$ cat config.mk
export PLATFORM = asap7
export DESIGN_NAME = ramcard_mem_arbiter_flat
export DESIGN_NICKNAME = d
export VERILOG_FILES = /design/src/rtl/ramcard_mem_arbiter_if.sv /design/src/rtl/ramcard_mem_arbiter.sv /design/src/flat_wrapper.sv
export SDC_FILE = /design/constraint.sdc
export NUM_CORES = 1
export LEC_CHECK = 0
export ABC_AREA = 1
export BUFFER_PORTS_ARGS = -buffer_cell BUFx4_ASAP7_75t_R
export CAP_MARGIN = 20
export CORE_ASPECT_RATIO = 1.75
export CORE_MARGIN = 2
export CORE_UTILIZATION = 50
export CORNER = BC
export DETAILED_ROUTE_END_ITERATION = 10
export PLACE_DENSITY = 0.78
export REMOVE_ABC_BUFFERS = 1
export SLEW_MARGIN = 5
export SYNTH_ARGS = -nofsm -noshare
export SYNTH_HDL_FRONTEND = slang
export SYNTH_SLANG_ARGS = --single-unit
$ cat constraint.sdc
# times in ps, capacitances in fF
create_clock -name clk -period 330 [get_ports clk]
set_clock_uncertainty 5 [all_clocks]
set_input_delay 49.5 -clock clk [delete_from_list [all_inputs] [get_ports clk]]
set_output_delay 49.5 -clock clk [all_outputs]
set_load 0.5 [all_outputs]
$ cat src/rtl/ramcard_mem_arbiter_if.sv
// Request/acknowledge bus shared by the CPU, video and memory sides
// of the RAM card arbiter.
interface ramcard_mem_arbiter_if #(
    parameter int ADDR_W = 24,
    parameter int DATA_W = 8
);
    logic              req;
    logic              we;
    logic [ADDR_W-1:0] addr;
    logic [DATA_W-1:0] din;
    logic [DATA_W-1:0] dout;
    logic              ack;

    modport master (
        output req, we, addr, din,
        input  dout, ack
    );

    modport slave (
        input  req, we, addr, din,
        output dout, ack
    );
endinterface

$ cat src/rtl/ramcard_mem_arbiter.sv
// Single-port RAM arbiter: CPU has priority, video is protected by a
// starvation counter, and a watchdog aborts hung memory transactions.
module ramcard_mem_arbiter #(
    parameter int ADDR_W       = 24,
    parameter int DATA_W       = 8,
    parameter int VID_MAX_WAIT = 4,
    parameter int TIMEOUT      = 255
) (
    input  logic                  clk,
    input  logic                  reset_in,
    ramcard_mem_arbiter_if.slave  cpu,
    ramcard_mem_arbiter_if.slave  vid,
    ramcard_mem_arbiter_if.master mem,
    output logic                  busy,
    output logic                  err_timeout
);

    typedef enum logic [1:0] {
        S_IDLE,
        S_ISSUE,
        S_WAIT,
        S_DONE
    } state_t;

    localparam logic [3:0] VMAX    = 4'(VID_MAX_WAIT);
    localparam logic [7:0] WD_LAST = 8'(TIMEOUT - 1);

    state_t state;
    state_t state_nxt;

    logic              owner_q;
    logic              we_q;
    logic [ADDR_W-1:0] addr_q;
    logic [DATA_W-1:0] din_q;
    logic [DATA_W-1:0] cpu_dout_q;
    logic [DATA_W-1:0] vid_dout_q;
    logic [3:0]        starve_q;
    logic [7:0]        wdog_q;
    logic              holdoff_q;
    logic              err_q;

    logic win_vid;
    logic grant;
    logic wd_expire;
    logic mem_on;

    // Arbitration: priority is judged on the raw requests; the holdoff
    // cycle only refuses to re-grant the requester just served.
    always_comb begin
        win_vid   = vid.req & (~cpu.req | (starve_q == VMAX));
        grant     = (state == S_IDLE) & (cpu.req | vid.req)
                  & ~(holdoff_q & (win_vid == owner_q));
        wd_expire = (wdog_q == WD_LAST);
    end

    // State register.
    always_ff @(posedge clk) begin
        if (reset_in) begin
            state <= S_IDLE;
        end else begin
            state <= state_nxt;
        end
    end

    // Next-state logic; a memory ack wins over a same-cycle watchdog expiry.
    always_comb begin
        state_nxt = state;
        unique case (state)
            S_IDLE:  if (grant) state_nxt = S_ISSUE;
            S_ISSUE: state_nxt = S_WAIT;
            S_WAIT:  if (mem.ack || wd_expire) state_nxt = S_DONE;
            S_DONE:  state_nxt = S_IDLE;
            default: state_nxt = S_IDLE;
        endcase
    end

    // Grant latching, starvation counter, watchdog and read-data capture.
    always_ff @(posedge clk) begin
        if (reset_in) begin
            owner_q    <= 1'b0;
            we_q       <= 1'b0;
            addr_q     <= '0;
            din_q      <= '0;
            cpu_dout_q <= '0;
            vid_dout_q <= '0;
            starve_q   <= 4'd0;
            wdog_q     <= 8'd0;
            holdoff_q  <= 1'b0;
            err_q      <= 1'b0;
        end else begin
            holdoff_q <= (state == S_DONE);
            if (grant) begin
                owner_q <= win_vid;
                we_q    <= win_vid ? 1'b0 : cpu.we;
                addr_q  <= win_vid ? vid.addr : cpu.addr;
                din_q   <= win_vid ? '0 : cpu.din;
                if (win_vid || !vid.req) begin
                    starve_q <= 4'd0;
                end else if (starve_q != VMAX) begin
                    starve_q <= starve_q + 4'd1;
                end
            end
            if (state == S_ISSUE) begin
                wdog_q <= 8'd0;
            end else if (state == S_WAIT) begin
                wdog_q <= wdog_q + 8'd1;
                if (mem.ack) begin
                    if (owner_q) vid_dout_q <= mem.dout;
                    else         cpu_dout_q <= mem.dout;
                end else if (wd_expire) begin
                    if (owner_q) vid_dout_q <= '1;
                    else         cpu_dout_q <= '1;
                    err_q <= 1'b1;
                end
            end
        end
    end

    // Outputs decoded from the current state and the latched fields.
    always_comb begin
        mem_on      = (state == S_ISSUE) || (state == S_WAIT);
        mem.req     = mem_on;
        mem.we      = we_q & mem_on;
        mem.addr    = addr_q;
        mem.din     = din_q;
        cpu.ack     = (state == S_DONE) & ~owner_q;
        vid.ack     = (state == S_DONE) & owner_q;
        cpu.dout    = cpu_dout_q;
        vid.dout    = vid_dout_q;
        busy        = (state != S_IDLE);
        err_timeout = err_q;
    end

endmodule

$ cat src/flat_wrapper.sv
// flat-port wrapper written by rule: the top's interface ports become plain ports
module ramcard_mem_arbiter_flat 
#(
    parameter int ADDR_W       = 24,
    parameter int DATA_W       = 8,
    parameter int VID_MAX_WAIT = 4,
    parameter int TIMEOUT      = 255
)
  (clk, reset_in, busy, err_timeout, cpu_req, cpu_we, cpu_addr, cpu_din, cpu_dout, cpu_ack, vid_req, vid_we, vid_addr, vid_din, vid_dout, vid_ack, mem_req, mem_we, mem_addr, mem_din, mem_dout, mem_ack);
  ramcard_mem_arbiter_if #(.ADDR_W(ADDR_W), .DATA_W(DATA_W)) cpu_i ();
  ramcard_mem_arbiter_if #(.ADDR_W(ADDR_W), .DATA_W(DATA_W)) vid_i ();
  ramcard_mem_arbiter_if #(.ADDR_W(ADDR_W), .DATA_W(DATA_W)) mem_i ();
  input  logic clk;
  input  logic reset_in;
  output logic busy;
  output logic err_timeout;
  input wire logic [$bits(cpu_i.req)-1:0] cpu_req;
  input wire logic [$bits(cpu_i.we)-1:0] cpu_we;
  input wire logic [$bits(cpu_i.addr)-1:0] cpu_addr;
  input wire logic [$bits(cpu_i.din)-1:0] cpu_din;
  output wire logic [$bits(cpu_i.dout)-1:0] cpu_dout;
  output wire logic [$bits(cpu_i.ack)-1:0] cpu_ack;
  input wire logic [$bits(vid_i.req)-1:0] vid_req;
  input wire logic [$bits(vid_i.we)-1:0] vid_we;
  input wire logic [$bits(vid_i.addr)-1:0] vid_addr;
  input wire logic [$bits(vid_i.din)-1:0] vid_din;
  output wire logic [$bits(vid_i.dout)-1:0] vid_dout;
  output wire logic [$bits(vid_i.ack)-1:0] vid_ack;
  output wire logic [$bits(mem_i.req)-1:0] mem_req;
  output wire logic [$bits(mem_i.we)-1:0] mem_we;
  output wire logic [$bits(mem_i.addr)-1:0] mem_addr;
  output wire logic [$bits(mem_i.din)-1:0] mem_din;
  input wire logic [$bits(mem_i.dout)-1:0] mem_dout;
  input wire logic [$bits(mem_i.ack)-1:0] mem_ack;
  assign cpu_i.req = cpu_req;
  assign cpu_i.we = cpu_we;
  assign cpu_i.addr = cpu_addr;
  assign cpu_i.din = cpu_din;
  assign cpu_dout = cpu_i.dout;
  assign cpu_ack = cpu_i.ack;
  assign vid_i.req = vid_req;
  assign vid_i.we = vid_we;
  assign vid_i.addr = vid_addr;
  assign vid_i.din = vid_din;
  assign vid_dout = vid_i.dout;
  assign vid_ack = vid_i.ack;
  assign mem_req = mem_i.req;
  assign mem_we = mem_i.we;
  assign mem_addr = mem_i.addr;
  assign mem_din = mem_i.din;
  assign mem_i.dout = mem_dout;
  assign mem_i.ack = mem_ack;
  ramcard_mem_arbiter #(.ADDR_W(ADDR_W), .DATA_W(DATA_W), .VID_MAX_WAIT(VID_MAX_WAIT), .TIMEOUT(TIMEOUT)) u_core (.clk(clk), .reset_in(reset_in), .cpu(cpu_i), .vid(vid_i), .mem(mem_i), .busy(busy), .err_timeout(err_timeout));
endmodule
---- Word level (Yosys, flattened, before mapping) ----
Index checks and enable logic that the tools add are counted.
storage, ports and cells
  memories kept ........................... 0
  word-level logic and storage cells ...... 66
  input bits .............................. 79
  RAM bits ................................ 0
  flip-flop bits (word level) ............. 66
  output and inout port bits .............. 54
  bits in latches ......................... 0
  bits in read-only memories .............. 0
operators by class
  multiply operators ...................... 0
  shift-type cells ........................ 0
  div/mod/pow operators ................... 0
  add/subtract/negate cells ............... 2
  bitwise logic cells ..................... 14
  equality and inequality tests ........... 9
  reduce and logical (&&, ||, !) cells .... 14
  order comparisons ....................... 0
  mux-type cells .......................... 16
operators with widths
  kind                                                   number
  two-way mux 8 bit                                      9
  two-way mux 24 bit                                     1
  AND reduction 4 bit                                    3
  adder 8 x 1 -> 8 bit, second input constant            1
  equality test 8 bit, second input constant             1
  two-way mux 4 bit                                      2
  case mux 2 bit (4 select lines)                        1
  bitwise AND 1 bit                                      7
  nonzero test 2 bit                                     3
  NOT 1 bit                                              5
  adder 4 x 1 -> 4 bit, second input constant            1
  equality test 2 bit, second input constant             2
  equality test 4 x 3 -> 1 bit, second input constant    1
  two-way mux 2 bit                                      2
  inequality test 2 x 1 -> 1 bit, second input constant  2
  inequality test 4 x 3 -> 1 bit, second input constant  1
  AND reduction 2 bit                                    2
  logical OR 1 bit                                       3
  equality test 2 x 1 -> 1 bit, second input constant    1
  logical NOT 2 bit                                      1
  bitwise OR 1 bit                                       2
  OR reduction 2 bit                                     1
  equality test 1 bit                                    1
  logical NOT 1 bit                                      1
  two-way mux 1 bit                                      1

---- Depth between registers and ports, before layout ----
  word-level depth ........................ 9
  depth in mapped cells ................... 10
  depth with buffers taken out ............ 9

---- Worst setup path before layout ----
OpenSTA, ideal clock, no wires.
  kind .................................... reg2reg
  start ................................... register u_core.starve_q[2]
  end ..................................... register u_core.addr_q[14], in the netlist u_core.mem.addr[14]
  path buffers ............................ 2
  setup time .............................. 13.9 ps
  cell stages (with the launch flop) ...... 10
  slack ................................... 139.9 ps
  arrival time ............................ 171.2 ps
  required time ........................... 311.1 ps
  period minus slack after synthesis ...... 190.1 ps
  path through ............................ DFFHQNx1 > INVx2 > NAND2x1 > OAI21x1 > NAND2x2 > BUFx6f > BUFx3 > OAI21x1 > NAND2x1 > AOI21x1
between the ends
  word-level cells in the longest chain between the ends .. 7
  elaborated cells on any way between the ends .. 8
  those cells by class .................... eq/ne: 2; mux: 1; bitwise: 5
ends and longest elaborated chain
  item                              line                        source
  start: declaration                ramcard_mem_arbiter.sv:37   logic [3:0] starve_q;
  start signal: assignment          ramcard_mem_arbiter.sv:100  starve_q <= starve_q + 4'd1;
  equality test 4 x 3 -> 1 bit (*)  ramcard_mem_arbiter.sv:50   win_vid = vid.req & (~cpu.req | (starve_q == VMAX));
  bitwise OR 1 bit (*)              ramcard_mem_arbiter.sv:50
  bitwise AND 1 bit (*)             ramcard_mem_arbiter.sv:50
  equality test 1 bit               ramcard_mem_arbiter.sv:52   & ~(holdoff_q & (win_vid == owner_q));
  bitwise AND 1 bit                 ramcard_mem_arbiter.sv:52
  NOT 1 bit                         ramcard_mem_arbiter.sv:52
  bitwise AND 1 bit                 ramcard_mem_arbiter.sv:52
  end signal: assignment            ramcard_mem_arbiter.sv:95   addr_q <= win_vid ? vid.addr : cpu.addr;
  end: declaration                  ramcard_mem_arbiter.sv:33   logic [ADDR_W-1:0] addr_q;
Every way passes the cells marked *; elsewhere a longest branch is shown, timed or not.
A chain may end at the register's enable or synchronous reset.

---- Worst setup path in the final report ----
  start ................................... register u_core.starve_q[2]
  end ..................................... register u_core.addr_q[5], in the netlist u_core.mem.addr[5]
The elaborated chain is that of the path after synthesis.

==> results.md <==
* Max Cap Viol at 0
* Crit path DAT at 280 ps
* Warnings, synthesis at 1
* Post-synth ARST share at 0%
* R2R Setup Slk at 79 ps
* Sw Share at 33.7%
* HP Start: reset_in
* WL/cell at 1.65 um
* Most frequent cell after synthesis: INVx1
* Max rail drop VDD at 3.76 mV
* Setup TNS at 0 ps
* Port Buf Inserts at 123
* Normalized max-slew margin at 53.0%
* Worst R2R Path Depth at 10
* Worst-Margin Slew at 150 ps
* Syn_area_per_cell at 0.115 um^2
* CP endpoint kind: flip-flop
* Hold Crit Class: input pin to flip-flop
* Final ANT Viol Nets at 0
* RR Startpoint: u_core.starve_q[2]
* Starting Density at 51.2%
* Synth-to-layout area growth at 28.6%
* Site Rows at 51
* Yosys top cell by area: DFFHQNx1
* Yosys cell types at 21
* Final nets at 677
* Yosys reg bits at 66
* Hold Crit Depth at 2
* Slowest-stage cell, CP: AOI21x1
* CP dominant cell by count: NAND2x1
* Seq pwr share at 35.8%
* Final WS setup at 78.8 ps
* RR Endpoint: u_core.mem.addr[5]
* Hold Path Sink: u_core.mem.addr[4]
* Mapped Area at 56.0 um^2
* RSZ-0062 raised after global routing: false
* CTS sink cnt at 66
* Root Driver: BUFx4
* DRC Markers at 0
* Worst setup startpoint: u_core.starve_q[2]
* Kind of critical path: flip-flop to flip-flop
* DRT Pass-1 Iters at 4
* GP Congestion at 0.533
* Pleak at 44.1 nW
* Clock buffer count from CTS at 9
* Pwr/cell area at 14700 mW/mm^2
* Die H at 18.0 um
* # fillers at 608
* Status: finished, final reports clean
* Pin count of the biggest net entering global routing at 50
* Post-CTS setup buffers at 0
* Max-slew violations at 0
* Most used DFF post-synth: DFFHQNx1
* Total die area at 216 um^2
* Num ports at 133
* Crit path largest cell delay at 47 ps
* Fin crit period at 251 ps
* CTS tree: built
* DR vias at 4057
* Switching pwr at 0.356 mW
* Die width at 12.0 um
* Synth Instances at 487
* First-pass GRT wire length at 1.90 mm
* Number of global-route vias before repair at 4061
* Internal power at 0.700 mW
* Area of the multi-input gates at 29.9 um^2
* Worst EP required at 359 ps
* Core ar. at 109 um^2
* Clk Latency, worst-skew pair at 47 ps
* Layout cell share with drive strength beyond 1 at 30.2%
* Fin crit share at 76.1%
* Hpwl dp at 937 um
* Post-CTS Hold Buffers at 0
* Area after DPL at 69.7 um^2
* Final wirelength at 1.16 mm
* Design area at 72.0 um^2
* Clock power frac at 27.8%
* Final core occ at 65.9%
* Fin. Hold Viols at 0
* H-tree lvl count at 3
* PostCTS Resize Cnt at 0
* Count of final setup violators at 0
* Register area at 19.2 um^2
* Area fraction of the dominant cell type after synthesis at 34.4%
* Crit-path cells: INVx2, NAND2x1, OAI21x1, NAND2x2, INVx2, NAND2x1, AOI21x1, BUFx6f, NAND2x1, AOI21x1
* DRT iter0 DRCs at 89
* Max FO, Critical Path at 18
* Clock Pin Slew Worst Setup and Hold Paths at 17 ps
* Final hold slack at 9.77 ps
* CTS Buffer Depth at 2
* Pre-CTS WS at 82.0 ps
* Via density at 5.75
* Synth cell count leaders: INVx1, NAND2x1, DFFHQNx1
* Seq/Total Area, Yosys at 34.4%
* Grt total ovfl at 0
* Global-route usage over all layers at 6.60%
* CP Launch Type: flip-flop
* Fmax at 3.98 GHz
* N_diodes at 0
* Top post-synthesis cells by area: DFFHQNx1, NAND2x1, OAI21x1
* Comb power frac at 36.4%
==> per-stage QoR <==
stage,power [mW],std cells
final,1.06,705
after global routing,1.09,705
after CTS,1.06,705
after detailed placement,0.779,689
after global placement,0.774,689
after floorplan,0.647,457
==> power by group through the flow <==
stage / combinational, mW / clock [mW] / sequential (mW)
floorplan: 0.253 / 0 / 0.394
global placement: 0.385 / 0 / 0.390
detailed placement: 0.388 / 0 / 0.390
CTS: 0.389 / 0.295 / 0.379
global route: 0.405 / 0.305 / 0.380
finish: 0.385 / 0.293 / 0.378
==> layout make-up <==
class                           instances  area share, %
Clock buffer                           13           2.85
Clock inverter                          3          0.385
Sequential cell                        66           26.7
Multi-Input combinational cell        295           41.5
Tap cell                              102           4.13
Inverter                               96           5.91
Timing Repair Buffer                  130           18.4
==> logic make-up after synthesis <==
kind of cell,share of synthesized area [%]
and+or+nand+nor,25.8
AOI/OAI and AO/OA,27.0
buffers and inverters,12.3
DFF,34.4
xor gates and xnor gates,0.573
==> flip-flops by register name, indices dropped and copies added (netlist names) <==
name                count
u_core.mem.addr        24
u_core.cpu.dout         8
u_core.mem.din          8
u_core.vid.dout         8
u_core.wdog_q           8
u_core.starve_q         4
u_core.state            2
u_core.err_timeout      1
u_core.holdoff_q        1
u_core.owner_q          1
u_core.we_q             1
==> layer usage <==
metal | vias to the layer above | wire length [um] | global-route usage [%] | share of wire (%)
M1 | 1746 | - | - | -
M2 | 2039 | 390 | 11.5 | 34
M3 | 197 | 562 | 13.4 | 48
M4 | 75 | 132 | 4.39 | 11
M5 | 0 | 76 | 3.08 | 6.5
M6 | 0 | 0 | 0 | 0
M7 | - | 0 | 0 | 0
==> worst max path at each step <==
stage,end,cells past startpoint
CTS,mem_we,5
global route,u_core.mem.addr[5],10
detailed placement,u_core.mem.addr[8],9
floorplan,u_core.state[0],4
finish,u_core.mem.addr[5],10
global placement,u_core.mem.addr[8],9
==> worst max-delay path, delay by kind of cell, from the launching register on <==
| kind | cells | cell delay, ps |
|---|---|---|
| compound gates | 3 | 79 |
| buf+inv | 3 | 55 |
| flops | 1 | 43 |
| simple gates | 4 | 42 |
==> placed cells by master (no fill, tap or decap) <==
cell type,count
AND2x2,6
AND3x1,13
AO21x1,6
AO21x2,1
AOI21x1,42
BUFx12,3
BUFx24,1
BUFx3,5
BUFx4,132
BUFx6f,2
DFFHQNx1,66
INVx1,92
INVx2,4
INVx3,1
INVx5,2
NAND2x1,88
NAND2x2,1
NAND3x1,2
NOR2x1,29
NOR2x2,1
OA211x2,1
OA21x2,19
OAI21x1,65
OR2x2,1
OR4x1,18
XOR2x2,2
Power figures use the tool's default switching activity.
